`config.mk`:
```
export PLATFORM = ihp-sg13g2
export DESIGN_NAME = mem_port_arbiter
export DESIGN_NICKNAME = d
export VERILOG_FILES = /design/src/rtl/mem_port_arbiter_pkg.sv /design/src/rtl/mem_arb_perf_cnt.sv /design/src/rtl/mem_port_arbiter.sv
export SDC_FILE = /design/constraint.sdc
export NUM_CORES = 1
export LEC_CHECK = 0
export BUFFER_PORTS_ARGS = -buffer_cell sg13g2_buf_2
export CELL_PAD_IN_SITES_DETAIL_PLACEMENT = 0
export CELL_PAD_IN_SITES_GLOBAL_PLACEMENT = 2
export CORE_MARGIN = 20
export CORE_UTILIZATION = 37
export CTS_BUF_LIST = sg13g2_buf_8
export DETAILED_ROUTE_END_ITERATION = 12
export GPL_TIMING_DRIVEN = 0
export PLACE_DENSITY = 0.95
export SKIP_LAST_GASP = 1
export SYNTH_ARGS = -nofsm -noshare
export SYNTH_HDL_FRONTEND = slang
export SYNTH_HIERARCHICAL = 1
export SYNTH_SLANG_ARGS = --single-unit
```
`constraint.sdc`:
```
create_clock -name clk -period 2.85 [get_ports clk]
set_input_delay 0.285 -clock clk [delete_from_list [all_inputs] [get_ports clk]]
set_output_delay 0.285 -clock clk [all_outputs]
set_load 0.03 [all_outputs]
```
`src/rtl/mem_port_arbiter_pkg.sv`:
```
// Shared definitions for the IF/MEM unified-memory arbiter.
// Holds the FSM state encoding, the grant encoding and the perf counter width.
package mem_arb_defs;

  localparam int unsigned PERF_W = 32;

  // Arbiter FSM states
  typedef enum logic [1:0] {
    IDLE   = 2'd0,
    D_BUSY = 2'd1,
    I_BUSY = 2'd2,
    I_DROP = 2'd3
  } arb_state_e;

  // Owner of the most recent grant
  typedef enum logic {
    GNT_IF = 1'b0,
    GNT_D  = 1'b1
  } grant_e;

endpackage : mem_arb_defs

```
`src/rtl/mem_arb_perf_cnt.sv`:
```
// Saturating event counter with enable, used by the arbiter's optional
// MEM_ARB_PERF_EN performance counters.
// Ports:
//   clk, rstn : clock, asynchronous active-low reset
//   en        : count this cycle
//   count     : current value, sticks at all-ones
module mem_arb_perf_cnt #(
  parameter int unsigned W = 32
) (
  input  logic         clk,
  input  logic         rstn,
  input  logic         en,
  output logic [W-1:0] count
);

  logic [W-1:0] r_count;

  // Count up while enabled, hold at all-ones
  always_ff @(posedge clk or negedge rstn) begin
    if (!rstn) begin
      r_count <= '0;
    end else if (en && (r_count != '1)) begin
      r_count <= r_count + W'(1);
    end
  end

  assign count = r_count;

endmodule : mem_arb_perf_cnt

```
`src/rtl/mem_port_arbiter.sv`:
```
// Arbitrates one single-port memory between instruction fetch (IF) and
// load/store (MEM) requesters, returns data with one-cycle acks, raises a
// pipeline stall request, and drops fetches cancelled by a redirect.
// Optional feature: define MEM_ARB_PERF_EN to add saturating wait/drop counters.
// Ports:
//   clk, rstn                         : clock, asynchronous active-low reset
//   if_req/if_addr/if_kill            : fetch request, PC, redirect cancel
//   if_ack/if_rdata                   : fetch completion pulse and instruction
//   d_req/d_we/d_addr/d_wdata         : load/store request
//   d_ack/d_rdata                     : load/store completion and load data
//   m_req/m_we/m_addr/m_wdata         : memory request, held until m_ready
//   m_rdata/m_ready                   : memory response
//   stall_pipe                        : combinational stall request
//   perf_if_wait/perf_d_wait/perf_drop: counters (MEM_ARB_PERF_EN only)
module mem_port_arbiter
  import mem_arb_defs::*;
#(
  parameter int unsigned ADDR_W = 32,
  parameter int unsigned DATA_W = 32
) (
  input  logic              clk,
  input  logic              rstn,
  input  logic              if_req,
  input  logic [ADDR_W-1:0] if_addr,
  input  logic              if_kill,
  output logic              if_ack,
  output logic [DATA_W-1:0] if_rdata,
  input  logic              d_req,
  input  logic              d_we,
  input  logic [ADDR_W-1:0] d_addr,
  input  logic [DATA_W-1:0] d_wdata,
  output logic              d_ack,
  output logic [DATA_W-1:0] d_rdata,
  output logic              m_req,
  output logic              m_we,
  output logic [ADDR_W-1:0] m_addr,
  output logic [DATA_W-1:0] m_wdata,
  input  logic [DATA_W-1:0] m_rdata,
  input  logic              m_ready,
  output logic              stall_pipe
`ifdef MEM_ARB_PERF_EN
  ,
  output logic [PERF_W-1:0] perf_if_wait,
  output logic [PERF_W-1:0] perf_d_wait,
  output logic [PERF_W-1:0] perf_drop
`endif
);

  arb_state_e        r_state,      w_state_nxt;
  grant_e            r_last_grant, w_last_grant_nxt;
  logic              r_m_req,      w_m_req_nxt;
  logic              r_m_we,       w_m_we_nxt;
  logic [ADDR_W-1:0] r_m_addr,     w_m_addr_nxt;
  logic [DATA_W-1:0] r_m_wdata,    w_m_wdata_nxt;
  logic              r_if_ack,     w_if_ack_nxt;
  logic [DATA_W-1:0] r_if_rdata,   w_if_rdata_nxt;
  logic              r_d_ack,      w_d_ack_nxt;
  logic [DATA_W-1:0] r_d_rdata,    w_d_rdata_nxt;

  logic w_if_elig;
  logic w_d_elig;

  // A requester acked this cycle is about to drop its req; a killed fetch is
  // never granted.
  assign w_if_elig = if_req & ~r_if_ack & ~if_kill;
  assign w_d_elig  = d_req  & ~r_d_ack;

  // State and output registers
  always_ff @(posedge clk or negedge rstn) begin
    if (!rstn) begin
      r_state      <= IDLE;
      r_last_grant <= GNT_IF;
      r_m_req      <= 1'b0;
      r_m_we       <= 1'b0;
      r_m_addr     <= '0;
      r_m_wdata    <= '0;
      r_if_ack     <= 1'b0;
      r_if_rdata   <= '0;
      r_d_ack      <= 1'b0;
      r_d_rdata    <= '0;
    end else begin
      r_state      <= w_state_nxt;
      r_last_grant <= w_last_grant_nxt;
      r_m_req      <= w_m_req_nxt;
      r_m_we       <= w_m_we_nxt;
      r_m_addr     <= w_m_addr_nxt;
      r_m_wdata    <= w_m_wdata_nxt;
      r_if_ack     <= w_if_ack_nxt;
      r_if_rdata   <= w_if_rdata_nxt;
      r_d_ack      <= w_d_ack_nxt;
      r_d_rdata    <= w_d_rdata_nxt;
    end
  end

  // Next-state and registered-output logic
  always_comb begin
    w_state_nxt      = r_state;
    w_last_grant_nxt = r_last_grant;
    w_m_req_nxt      = r_m_req;
    w_m_we_nxt       = r_m_we;
    w_m_addr_nxt     = r_m_addr;
    w_m_wdata_nxt    = r_m_wdata;
    w_if_rdata_nxt   = r_if_rdata;
    w_d_rdata_nxt    = r_d_rdata;
    w_if_ack_nxt     = 1'b0;
    w_d_ack_nxt      = 1'b0;

    case (r_state)
      IDLE: begin
        // On a tie, the requester that did not win last time goes first
        if (w_d_elig && (!w_if_elig || (r_last_grant == GNT_IF))) begin
          w_m_req_nxt      = 1'b1;
          w_m_we_nxt       = d_we;
          w_m_addr_nxt     = d_addr;
          w_m_wdata_nxt    = d_wdata;
          w_last_grant_nxt = GNT_D;
          w_state_nxt      = D_BUSY;
        end else if (w_if_elig) begin
          w_m_req_nxt      = 1'b1;
          w_m_we_nxt       = 1'b0;
          w_m_addr_nxt     = if_addr;
          w_m_wdata_nxt    = '0;
          w_last_grant_nxt = GNT_IF;
          w_state_nxt      = I_BUSY;
        end
      end

      D_BUSY: begin
        if (m_ready) begin
          w_m_req_nxt = 1'b0;
          if (!r_m_we) begin
            w_d_rdata_nxt = m_rdata;
          end
          w_d_ack_nxt = 1'b1;
          w_state_nxt = IDLE;
        end
      end

      I_BUSY: begin
        if (m_ready) begin
          w_m_req_nxt = 1'b0;
          w_state_nxt = IDLE;
          // A kill coinciding with completion discards the instruction
          if (!if_kill) begin
            w_if_rdata_nxt = m_rdata;
            w_if_ack_nxt   = 1'b1;
          end
        end else if (if_kill) begin
          w_state_nxt = I_DROP;
        end
      end

      I_DROP: begin
        // Memory must still finish the access; the result is thrown away
        if (m_ready) begin
          w_m_req_nxt = 1'b0;
          w_state_nxt = IDLE;
        end
      end

      default: begin
        w_state_nxt = IDLE;
      end
    endcase
  end

  assign m_req    = r_m_req;
  assign m_we     = r_m_we;
  assign m_addr   = r_m_addr;
  assign m_wdata  = r_m_wdata;
  assign if_ack   = r_if_ack;
  assign if_rdata = r_if_rdata;
  assign d_ack    = r_d_ack;
  assign d_rdata  = r_d_rdata;

  assign stall_pipe = (if_req & ~r_if_ack) | (d_req & ~r_d_ack) | (r_state == I_DROP);

`ifdef MEM_ARB_PERF_EN
  logic w_if_wait_ev;
  logic w_d_wait_ev;
  logic w_drop_ev;

  // Both drop paths (enter I_DROP, or discard on completion) start in I_BUSY
  assign w_if_wait_ev = if_req & ~r_if_ack;
  assign w_d_wait_ev  = d_req & ~r_d_ack;
  assign w_drop_ev    = (r_state == I_BUSY) & if_kill;

  mem_arb_perf_cnt #(.W(PERF_W)) u_perf_if_wait (
    .clk   (clk),
    .rstn  (rstn),
    .en    (w_if_wait_ev),
    .count (perf_if_wait)
  );

  mem_arb_perf_cnt #(.W(PERF_W)) u_perf_d_wait (
    .clk   (clk),
    .rstn  (rstn),
    .en    (w_d_wait_ev),
    .count (perf_d_wait)
  );

  mem_arb_perf_cnt #(.W(PERF_W)) u_perf_drop (
    .clk   (clk),
    .rstn  (rstn),
    .en    (w_drop_ev),
    .count (perf_drop)
  );
`endif

endmodule : mem_port_arbiter

```
==> results.py, run 1 <==
metrics = {
    "outcome": {
        "status": "complete, but fails checks",
        "violations": "fanout limit",
    },
    "timing": {
        "finalHoldViolations": 0,
        "drv_slew": 0,
        "setup_tns_ns": 0,
        "period_needed_ns": 1.979,
        "skew_ns": 0.004904,
        "timing.hold.ws_ns": 0.1398,
        "min_period_over_period_pct": 69.44,
        "drv_fanout": 1,
        "max-slew-margin-rel_pct": 85.28,
        "worst_slew_pin_slew_ns": 0.3692,
        "setup_violations": 0,
        "rsz0062_at_grt": "false",
        "fmax_mhz": 505.3,
        "setup_slack_ns": 0.8710,
    },
    "critical_path": {
        "startpoint": "r_state[1]$_DFFE_PN0P_",
        "cp_max_fo": 8,
        "endpoint_kind": "flip-flop",
        "worstPathArrival_ns": 2.16,
        "cp.required_ns": 3.03,
        "timing.rr.start": "r_state[1]$_DFFE_PN0P_",
        "critPathKind": "flip-flop to flip-flop",
        "critPathLaunchType": "flip-flop",
    },
    "drt": {
        "metal3WireLength_microns": 12570,
        "wl_metal4_microns": 281,
        "drc": 0,
        "drt_iter0_drc": 185,
        "finalWirelength_microns": 27420,
        "dr_total_vias": 4375,
        "viasPerCell": 5.580,
        "ant_nets": 0,
        "wl_metal2_microns": 14560,
        "routedWlPerCell_microns": 34.97,
        "first_pass_iters": 4,
    },
    "synth": {
        "synth_seq_area_share_pct": 62.54,
        "synth_cell_types": 21,
        "syn-num-nets": 550,
        "ys_ff_latch": 135,
        "syn_inst": 415,
        "ys_warn_count": 3,
        "avgSynthCellArea_sq_um": 25.48,
        "syn_area_sq_um": 10570,
    },
    "die": {
        "core_sq_um": 28020,
        "num_tap_cells": 0,
        "fp.dieW_microns": 209.1,
        "die_area_sq_um": 43700,
        "die_h_microns": 209.1,
        "initial_utilization_pct": 37.74,
        "io_pins": 268,
        "rows": 44,
    },
    "global_route": {
        "grt_pass1_wl_microns": 39970,
        "grt_usage_pct": 8.318,
        "grt_pass1_vias": 4954,
        "antenna_found_initial": 0,
        "grt_max_degree": 17,
        "overflow": 0,
    },
    "clock_tree": {
        "cts_buffer_depth": 3,
        "postCtsResizedCells": 0,
        "cts_tree": "built",
        "h-tree-depth": 5,
        "path_clk_slew_ns": 0.02,
        "clk_latency_ns": 0.31,
        "cts_buffers": 49,
        "cts_sinks": 135,
        "cts-root-buf": "buf_8",
        "cts_hold_buf": 0,
        "cts_setup_buffers": 0,
    },
    "final_layout": {
        "n_antenna_cell": 0,
        "synthToLayoutAreaGrowth_pct": 37.35,
        "nets": 914,
        "post-route-util_pct": 51.83,
        "drive_gt1_share_pct": 44.90,
        "instances_no_fill": 784,
        "fin_area_sq_um": 14520,
    },
    "placed_design": {
        "io_buffer_count": 267,
        "place_ws_ns": 0.8157,
        "place.gp.congestion": 0.6274,
        "placed_cell_area_sq_um": 13330,
        "placedCellCount": 728,
        "dp_hpwl_microns": 22140,
    },
    "power": {
        "power.leakage_nw": 970.6,
        "power_mw": 9.061,
        "pwr_density_cell_nw_per_um2": 623.9,
        "peakVddDrop_mv": 15.05,
    },
    "run": {
        "maxCapViolCount": 0,
    },
    "worst_hold_path": {
        "holdCritPathClass": "input pin to flip-flop",
        "holdCritStartpoint": "m_ready",
    },
}
## flip-flops by register name, summed over array words and instances, names as in the netlist
| register | flops |
|---|---|
| d_rdata | 32 |
| if_rdata | 32 |
| m_addr | 32 |
| m_wdata | 32 |
| r_state | 2 |
| d_ack | 1 |
| if_ack | 1 |
| m_req | 1 |
| m_we | 1 |
| r_last_grant | 1 |
## Yosys cell counts
library cell / count / area (sq um)
a21oi_1: 1 / 9.072
buf_8: 20 / 471.7
nor2_1: 1 / 7.258
nor2b_1: 2 / 18.14
inv_1: 36 / 196.0
nor2_2: 1 / 10.89
nor4_1: 1 / 10.89
buf_16: 2 / 90.72
o21ai_1: 38 / 344.7
nand2_1: 6 / 43.55
nand2b_2: 2 / 29.03
a21oi_2: 1 / 14.52
buf_4: 1 / 14.52
dfrbpq_1: 135 / 6613
nor3_2: 1 / 16.33
and2_2: 1 / 10.89
buf_1: 3 / 21.77
mux2_1: 122 / 2214
mux2_2: 6 / 119.8
nand3_1: 34 / 308.4
buf_2: 1 / 9.072
## layout make-up
class	instances	area (sq um)
fillers	1517	13500
flip-flops and latches	135	6613
multi-input cells	217	3157
repair buffers	313	2756
clock buffers	49	1156
plain buffers	27	607.8
inverters	36	196.0
clock inverters	7	38.10
## logic make-up (layout without fill, tap and decap cells)
logic type,after synthesis,in the layout,synth area share (%)
muxes,128,128,22.07
and+or+nand+nor,49,49,4.307
AOI/OAI and AO/OA,40,40,3.483
buffers and inverters,63,432,7.601
DFF,135,135,62.54
## worst paths after layout
check,end,slack (ns),cells after the start
worst max-delay path,m_addr[26]$_DFFE_PN0P_,0.87,11
worst min-delay path,r_state[0]$_DFFE_PN0P_,0.14,2
worst max register to register,m_addr[26]$_DFFE_PN0P_,0.87,11
worst min register to register,r_last_grant$_DFFE_PN0P_,0.29,2
max in group asynchronous,d_rdata[6]$_DFFE_PN0P_,1.71,5
min in group asynchronous,m_addr[29]$_DFFE_PN0P_,0.34,2
## where the power goes
part | switching (mW) | internal [mW]
sequential | 0.300 | 3.81
combinational | 1.70 | 1.37
clock | 0.620 | 1.26
## per-layer routing
metal	share of wire (%)	global-route usage, %	vias up
Metal3	46	13.79	44
Metal5	0.026	0	-
Metal4	1.0	0	2
Metal1	-	-	2280
Metal2	53	20.16	2049
## critical path: stages, from the launching register on
cell,delay (ns)
dfrbpq_1,0.18
buf_8,0.09
nor2_2,0.06
buf_4,0.10
buf_1,0.20
and2_2,0.17
buf_8,0.08
buf_16,0.07
buf_1,0.30
buf_16,0.16
buf_1,0.23
mux2_1,0.22
## layout by cell type (no fill, tap or decap)
cell type  synthesis  routed
inv_1             36      43
and2_2             1       1
nor2_1             1       1
o21ai_1           38      38
a21oi_1            1       1
nor2b_1            2       2
nand2b_2           2       2
mux2_1           122     122
buf_1              3      49
buf_16             2       2
nor2_2             1       1
buf_8             20      69
buf_2              1     268
nor4_1             1       1
buf_4              1       1
dfrbpq_1         135     135
nor3_2             1       1
nand3_1           34      34
a21oi_2            1       1
mux2_2             6       6
nand2_1            6       6
(Power assumes the default switching activity.)
==> run 2, diff against run 1 <==
--- a/config.mk
+++ b/config.mk
@@ -9,11 +9,11 @@
 export CELL_PAD_IN_SITES_DETAIL_PLACEMENT = 0
 export CELL_PAD_IN_SITES_GLOBAL_PLACEMENT = 2
 export CORE_MARGIN = 20
-export CORE_UTILIZATION = 37
+export CORE_UTILIZATION = 34
 export CTS_BUF_LIST = sg13g2_buf_8
 export DETAILED_ROUTE_END_ITERATION = 12
 export GPL_TIMING_DRIVEN = 0
-export PLACE_DENSITY = 0.95
+export PLACE_DENSITY = 0.89
 export SKIP_LAST_GASP = 1
 export SYNTH_ARGS = -nofsm -noshare
 export SYNTH_HDL_FRONTEND = slang
==> constraint.sdc (replaced) <==
create_clock -name clk -period 1.85 [get_ports clk]
set_input_delay 0.185 -clock clk [delete_from_list [all_inputs] [get_ports clk]]
set_output_delay 0.185 -clock clk [all_outputs]
set_load 0.03 [all_outputs]
==> results.py, run 2 (synthesis results as in run 1) <==
metrics = {
    "outcome": {
        "status": "complete, but fails checks",
        "violations": "fanout limit",
    },
    "critical_path": {
        "endpoint_kind": "flip-flop",
        "critPathMaxStageDelay_ns": 0.19,
        "cp.required_ns": 2.03,
        "cp_slowest_cell": "mux2_1",
        "critPathKind": "flip-flop to flip-flop",
        "critical_path.cell_chain": "buf_8 -> nor2_2 -> buf_4 -> buf_1 -> and2_2 -> buf_8 -> buf_16 -> buf_2 -> buf_16 -> buf_2 -> mux2_1",
        "path_depth": 11,
        "cp_max_fo": 8,
        "path_buf_inv": 8,
        "rrSetupSlack_ns": 0.17,
        "r2r_end": "m_addr[31]$_DFFE_PN0P_",
        "ff2ff_path_depth": 11,
        "cp-endpoint": "m_addr[31]$_DFFE_PN0P_",
        "worstPathArrival_ns": 1.86,
        "startpoint": "r_state[1]$_DFFE_PN0P_",
        "critPathLaunchType": "flip-flop",
        "timing.rr.start": "r_state[1]$_DFFE_PN0P_",
        "crit_family": "buffers and inverters",
    },
    "global_route": {
        "overflow": 0,
        "grt_pass1_vias": 5078,
        "antenna_found_initial": 0,
        "grt_max_degree": 17,
        "grt_pass1_wl_microns": 40930,
        "grt_usage_pct": 7.902,
    },
    "timing": {
        "finalHoldViolations": 0,
        "fmax_mhz": 595.7,
        "min_period_over_period_pct": 90.74,
        "timing.hold.ws_ns": 0.04597,
        "worst_slew_pin_slew_ns": 0.3598,
        "max-slew-margin-rel_pct": 85.65,
        "skew_ns": 0.006074,
        "setup_slack_ns": 0.1713,
        "rsz0062_at_grt": "false",
        "setup_tns_ns": 0,
        "setup_violations": 0,
        "period_needed_ns": 1.679,
        "drv_slew": 0,
        "drv_fanout": 1,
    },
    "die": {
        "fp.dieW_microns": 216.4,
        "die_area_sq_um": 46810,
        "io_pins": 268,
        "rows": 45,
        "core_sq_um": 29960,
        "die_h_microns": 216.4,
        "num_tap_cells": 0,
        "initial_utilization_pct": 35.29,
    },
    "final_layout": {
        "final_common_cell": "buf_2",
        "post-route-util_pct": 48.53,
        "nFillCells": 1675,
        "nets": 916,
        "most-common-layout-cells": "buf_2, dfrbpq_1, mux2_1",
        "instances_no_fill": 786,
        "n_antenna_cell": 0,
        "synthToLayoutAreaGrowth_pct": 37.53,
        "drive_gt1_share_pct": 45.04,
    },
    "clock_tree": {
        "cts_setup_buffers": 0,
        "cts_tree": "built",
        "cts_buffers": 49,
        "clk_latency_ns": 0.30,
        "cts_sinks": 135,
        "cts_buffer_depth": 3,
        "path_clk_slew_ns": 0.02,
        "h-tree-depth": 5,
        "cts-root-buf": "buf_8",
        "cts_hold_buf": 0,
    },
    "drt": {
        "ant_nets": 0,
        "viasPerCell": 5.637,
        "routedWlPerCell_microns": 35.31,
        "drt_iter0_drc": 157,
        "first_pass_iters": 4,
        "drc": 0,
        "dr_total_vias": 4431,
        "finalWirelength_microns": 27750,
    },
    "placed_design": {
        "place_ws_ns": -0.1049,
        "io_buffer_count": 267,
        "placedCellCount": 730,
        "place.gp.congestion": 0.6186,
        "dp_hpwl_microns": 22720,
    },
    "power": {
        "pwr-share-seq_pct": 45.4,
        "power.leakage_nw": 1087,
        "pwr_density_cell_nw_per_um2": 961.4,
        "sw_frac_of_total_pct": 28.99,
        "switchingPower_mw": 4.054,
        "peakVddDrop_mv": 9.563,
        "clkPwrFrac_pct": 20.8,
        "power.internal_mw": 9.926,
        "pwr-share-comb_pct": 33.9,
    },
    "run": {
        "maxCapViolCount": 0,
    },
    "worst_hold_path": {
        "holdCritPathClass": "input pin to flip-flop",
    },
}
## run 2: changes by cell type in the layout (fill, tap and decap cells not counted)
cell   delta
buf_2     +2
## run 2: layout make-up
| type | instances | area, sq um | share of cell area (%) |
|---|---|---|---|
| repair buffers | 315 | 2774 | 19.08 |
| multi-input cells | 217 | 3157 | 21.71 |
| plain buffers | 27 | 607.8 | 4.180 |
| inverters | 36 | 196.0 | 1.347 |
| clock inverters | 7 | 38.10 | 0.2620 |
| flip-flops and latches | 135 | 6613 | 45.48 |
| clock buffers | 49 | 1156 | 7.948 |
## run 2: routing by layer
metal   GRT usage (%)  part of all wire [%]  routed length [microns]
Metal2          19.13                    54                    14900
Metal3          13.11                    46                    12780
Metal4              0                  0.26                       72
Metal5              0                     0                        0
## run 2: through the flow
step	power, mW	instance area [sq um]
6_report	13.98	14540
5_1_grt	14.59	14540
4_1_cts	14.08	14540
3_5_place_dp	11.14	13340
3_3_place_gp	10.94	13000
2_1_floorplan	9.283	10570
## run 2: worst register-to-register path: cells and delay by family, from the launching register on
family                 cells  stage delay [ns]
buffers and inverters      8             0.97
multiplexers               1             0.19
flip-flops                 1             0.18
AND/OR/NAND/NOR            2             0.22
## run 2: power groups by stage
| stage | combinational [mW] | sequential [mW] | clock, mW |
|---|---|---|---|
| floorplan | 1.77 | 7.51 | 0 |
| global placement | 4.61 | 6.33 | 0 |
| detailed placement | 4.78 | 6.36 | 0 |
| CTS | 4.79 | 6.35 | 2.94 |
| global route | 5.04 | 6.46 | 3.09 |
| finish | 4.73 | 6.34 | 2.90 |
## run 2: worst min-delay path by stage
stage	cells past startpoint	from	end	slack, ns
floorplan	1	m_ready	r_state[0]$_DFFE_PN0P_	0.27
global placement	2	m_wdata[8]$_DFFE_PN0P_	m_wdata[8]$_DFFE_PN0P_	0.29
detailed placement	2	m_wdata[14]$_DFFE_PN0P_	m_wdata[14]$_DFFE_PN0P_	0.29
CTS	2	m_ready	r_state[0]$_DFFE_PN0P_	0.03
global route	2	m_ready	r_state[0]$_DFFE_PN0P_	0.02
finish	2	m_ready	r_state[0]$_DFFE_PN0P_	0.05
## run 2: repair_timing
action,in CTS,in global routing
endpoints found under the setup margin,6,4
resized for setup,1,1
gates cloned,0,0
hold endpoints to repair,0,0
==> run 3, diff against run 2 <==
--- a/config.mk
+++ b/config.mk
@@ -13,7 +13,7 @@
 export CTS_BUF_LIST = sg13g2_buf_8
 export DETAILED_ROUTE_END_ITERATION = 12
 export GPL_TIMING_DRIVEN = 0
-export PLACE_DENSITY = 0.89
+export PLACE_DENSITY_LB_ADDON = 0.1
 export SKIP_LAST_GASP = 1
 export SYNTH_ARGS = -nofsm -noshare
 export SYNTH_HDL_FRONTEND = slang
==> results.py, run 3 (synthesis results as in run 1) <==
metrics = {
    "outcome": {
        "status": "complete, but fails checks",
        "violations": "fanout limit",
    },
    "final_layout": {
        "synthToLayoutAreaGrowth_pct": 37.47,
        "final_common_cell": "buf_2",
        "n_antenna_cell": 0,
        "most-common-layout-cells": "buf_2, dfrbpq_1, mux2_1",
        "drive_gt1_share_pct": 45.22,
        "nets": 915,
    },
    "drt": {
        "drc": 0,
        "finalWirelength_microns": 27260,
        "dr_total_vias": 4272,
        "ant_nets": 0,
        "first_pass_iters": 4,
        "routedWlPerCell_microns": 34.73,
        "drt_iter0_drc": 104,
        "viasPerCell": 5.442,
    },
    "timing": {
        "setup_violations": 0,
        "drv_fanout": 1,
        "min_period_over_period_pct": 87.37,
        "max-slew-margin-rel_pct": 86.86,
        "rsz0062_at_grt": "false",
        "skew_ns": 0.01109,
        "fmax_mhz": 618.7,
        "worst_slew_pin_slew_ns": 0.3295,
        "finalHoldViolations": 0,
        "setup_slack_ns": 0.2337,
        "period_needed_ns": 1.616,
        "drv_slew": 0,
        "timing.hold.ws_ns": 0.04897,
    },
    "placed_design": {
        "io_buffer_count": 267,
        "dp_hpwl_microns": 22360,
        "place_ws_ns": -0.1511,
        "place.gp.congestion": 0.6072,
    },
    "die": {
        "io_pins": 268,
        "die_area_sq_um": 46810,
        "num_tap_cells": 0,
        "core_sq_um": 29960,
        "fp.dieW_microns": 216.4,
        "die_h_microns": 216.4,
        "initial_utilization_pct": 35.29,
        "rows": 45,
    },
    "critical_path": {
        "cp_max_fo": 8,
        "rrSetupSlack_ns": 0.23,
        "crit_top_cell": "buf_2",
        "worstPathArrival_ns": 1.79,
        "critPathMaxStageDelay_ns": 0.20,
        "cp_slowest_cell": "mux2_1",
        "critPathKind": "flip-flop to flip-flop",
        "critPathLaunchType": "flip-flop",
        "critical_path.cell_chain": "buf_8 -> nor2_2 -> buf_4 -> buf_2 -> and2_2 -> buf_8 -> buf_16 -> buf_2 -> buf_16 -> buf_2 -> mux2_1",
        "cp.required_ns": 2.02,
        "endpoint_kind": "flip-flop",
        "ff2ff_path_depth": 11,
        "timing.rr.start": "r_state[1]$_DFFE_PN0P_",
        "r2r_end": "m_addr[29]$_DFFE_PN0P_",
    },
    "global_route": {
        "grt_usage_pct": 7.808,
        "grt_pass1_vias": 5077,
        "grt_max_degree": 17,
        "gr-usage-metal3_pct": 13.34,
        "use_metal2_pct": 18.41,
        "antenna_found_initial": 0,
        "grt_busiest_layer": "Metal2",
        "globalRoutemetal4Util_pct": 0,
        "overflow": 0,
        "grt_pass1_wl_microns": 40180,
    },
    "clock_tree": {
        "cts_sinks": 135,
        "cts_buffers": 49,
        "cts_buffer_depth": 3,
        "cts_hold_buf": 0,
        "cts_tree": "built",
        "cts-root-buf": "buf_8",
        "path_clk_slew_ns": 0.03,
        "h-tree-depth": 5,
        "clk_latency_ns": 0.31,
    },
    "power": {
        "pwr_density_cell_nw_per_um2": 956.0,
        "pwr-share-comb_pct": 33.9,
        "switchingPower_mw": 3.969,
        "sw_frac_of_total_pct": 28.56,
        "power.leakage_nw": 1077,
        "pwr-share-seq_pct": 45.5,
        "clkPwrFrac_pct": 20.7,
        "power.internal_mw": 9.928,
        "peakVddDrop_mv": 9.995,
    },
    "worst_hold_path": {
        "holdPathEnd": "r_state[0]$_DFFE_PN0P_",
        "holdCritPathClass": "input pin to flip-flop",
        "holdCritStartpoint": "m_ready",
        "min_path_cells": 2,
    },
    "run": {
        "maxCapViolCount": 0,
    },
}
## run 3: metal layers
metal,vias to the layer above,wire (microns)
Metal4,0,16
Metal1,2291,-
Metal5,-,0
Metal2,1977,14340
Metal3,4,12900
## run 3: worst max-delay path, delay by kind of cell (launching register included)
family	cells	cell delay [ns]
flip-flops	1	0.18
AND/OR/NAND/NOR	2	0.19
buffers and inverters	8	0.92
multiplexers	1	0.20
## run 3: cell type report
| type | count | area, sq um |
|---|---|---|
| Buffer | 27 | 607.8 |
| Clock buffer | 49 | 1156 |
| Clock inverter | 7 | 38.10 |
| Fill cell | 1734 | 15430 |
| Inverter | 36 | 196.0 |
| Multi-Input combinational cell | 217 | 3157 |
| Sequential cell | 135 | 6613 |
| Timing Repair Buffer | 314 | 2769 |
## run 3: power by group through the flow
| stage | sequential (mW) | clock, mW | combinational [mW] |
|---|---|---|---|
| floorplan | 7.51 | 0 | 1.77 |
| global placement | 6.33 | 0 | 4.65 |
| detailed placement | 6.35 | 0 | 4.78 |
| CTS | 6.34 | 2.93 | 4.80 |
| global route | 6.44 | 3.07 | 5.05 |
| finish | 6.32 | 2.87 | 4.71 |
## run 3: timing repair
| item | 4_1_cts | 5_1_grt |
|---|---|---|
| setup buffers | 0 | 0 |
| endpoints found under the setup margin | 26 | 4 |
| pin swaps | 0 | 0 |
| gates resized for setup | 2 | 1 |
## run 3: worst max path at each step
stage,startpoint,endpoint,slack (ns)
after floorplan,if_ack$_DFF_PN0_,m_addr[26]$_DFFE_PN0P_,0.76
after global routing,r_state[1]$_DFFE_PN0P_,m_addr[29]$_DFFE_PN0P_,0.08
after global placement,rstn,m_addr[12]$_DFFE_PN0P_,-0.26
after detailed placement,r_state[1]$_DFFE_PN0P_,m_addr[29]$_DFFE_PN0P_,-0.15
final,r_state[1]$_DFFE_PN0P_,m_addr[29]$_DFFE_PN0P_,0.23
after CTS,r_state[1]$_DFFE_PN0P_,m_addr[29]$_DFFE_PN0P_,0.09
## run 3: metrics by stage
step	util (%)	instance area (sq um)	instances	setup TNS, ns	power [mW]
after floorplan	-	10570	415	0	9.283
after global placement	43.37	13000	682	-26.27	10.99
after detailed placement	44.51	13340	729	-0.7159	11.13
after CTS	48.51	14540	785	0	14.06
after global routing	48.51	14540	785	0	14.57
final	48.51	14540	785	0	13.90
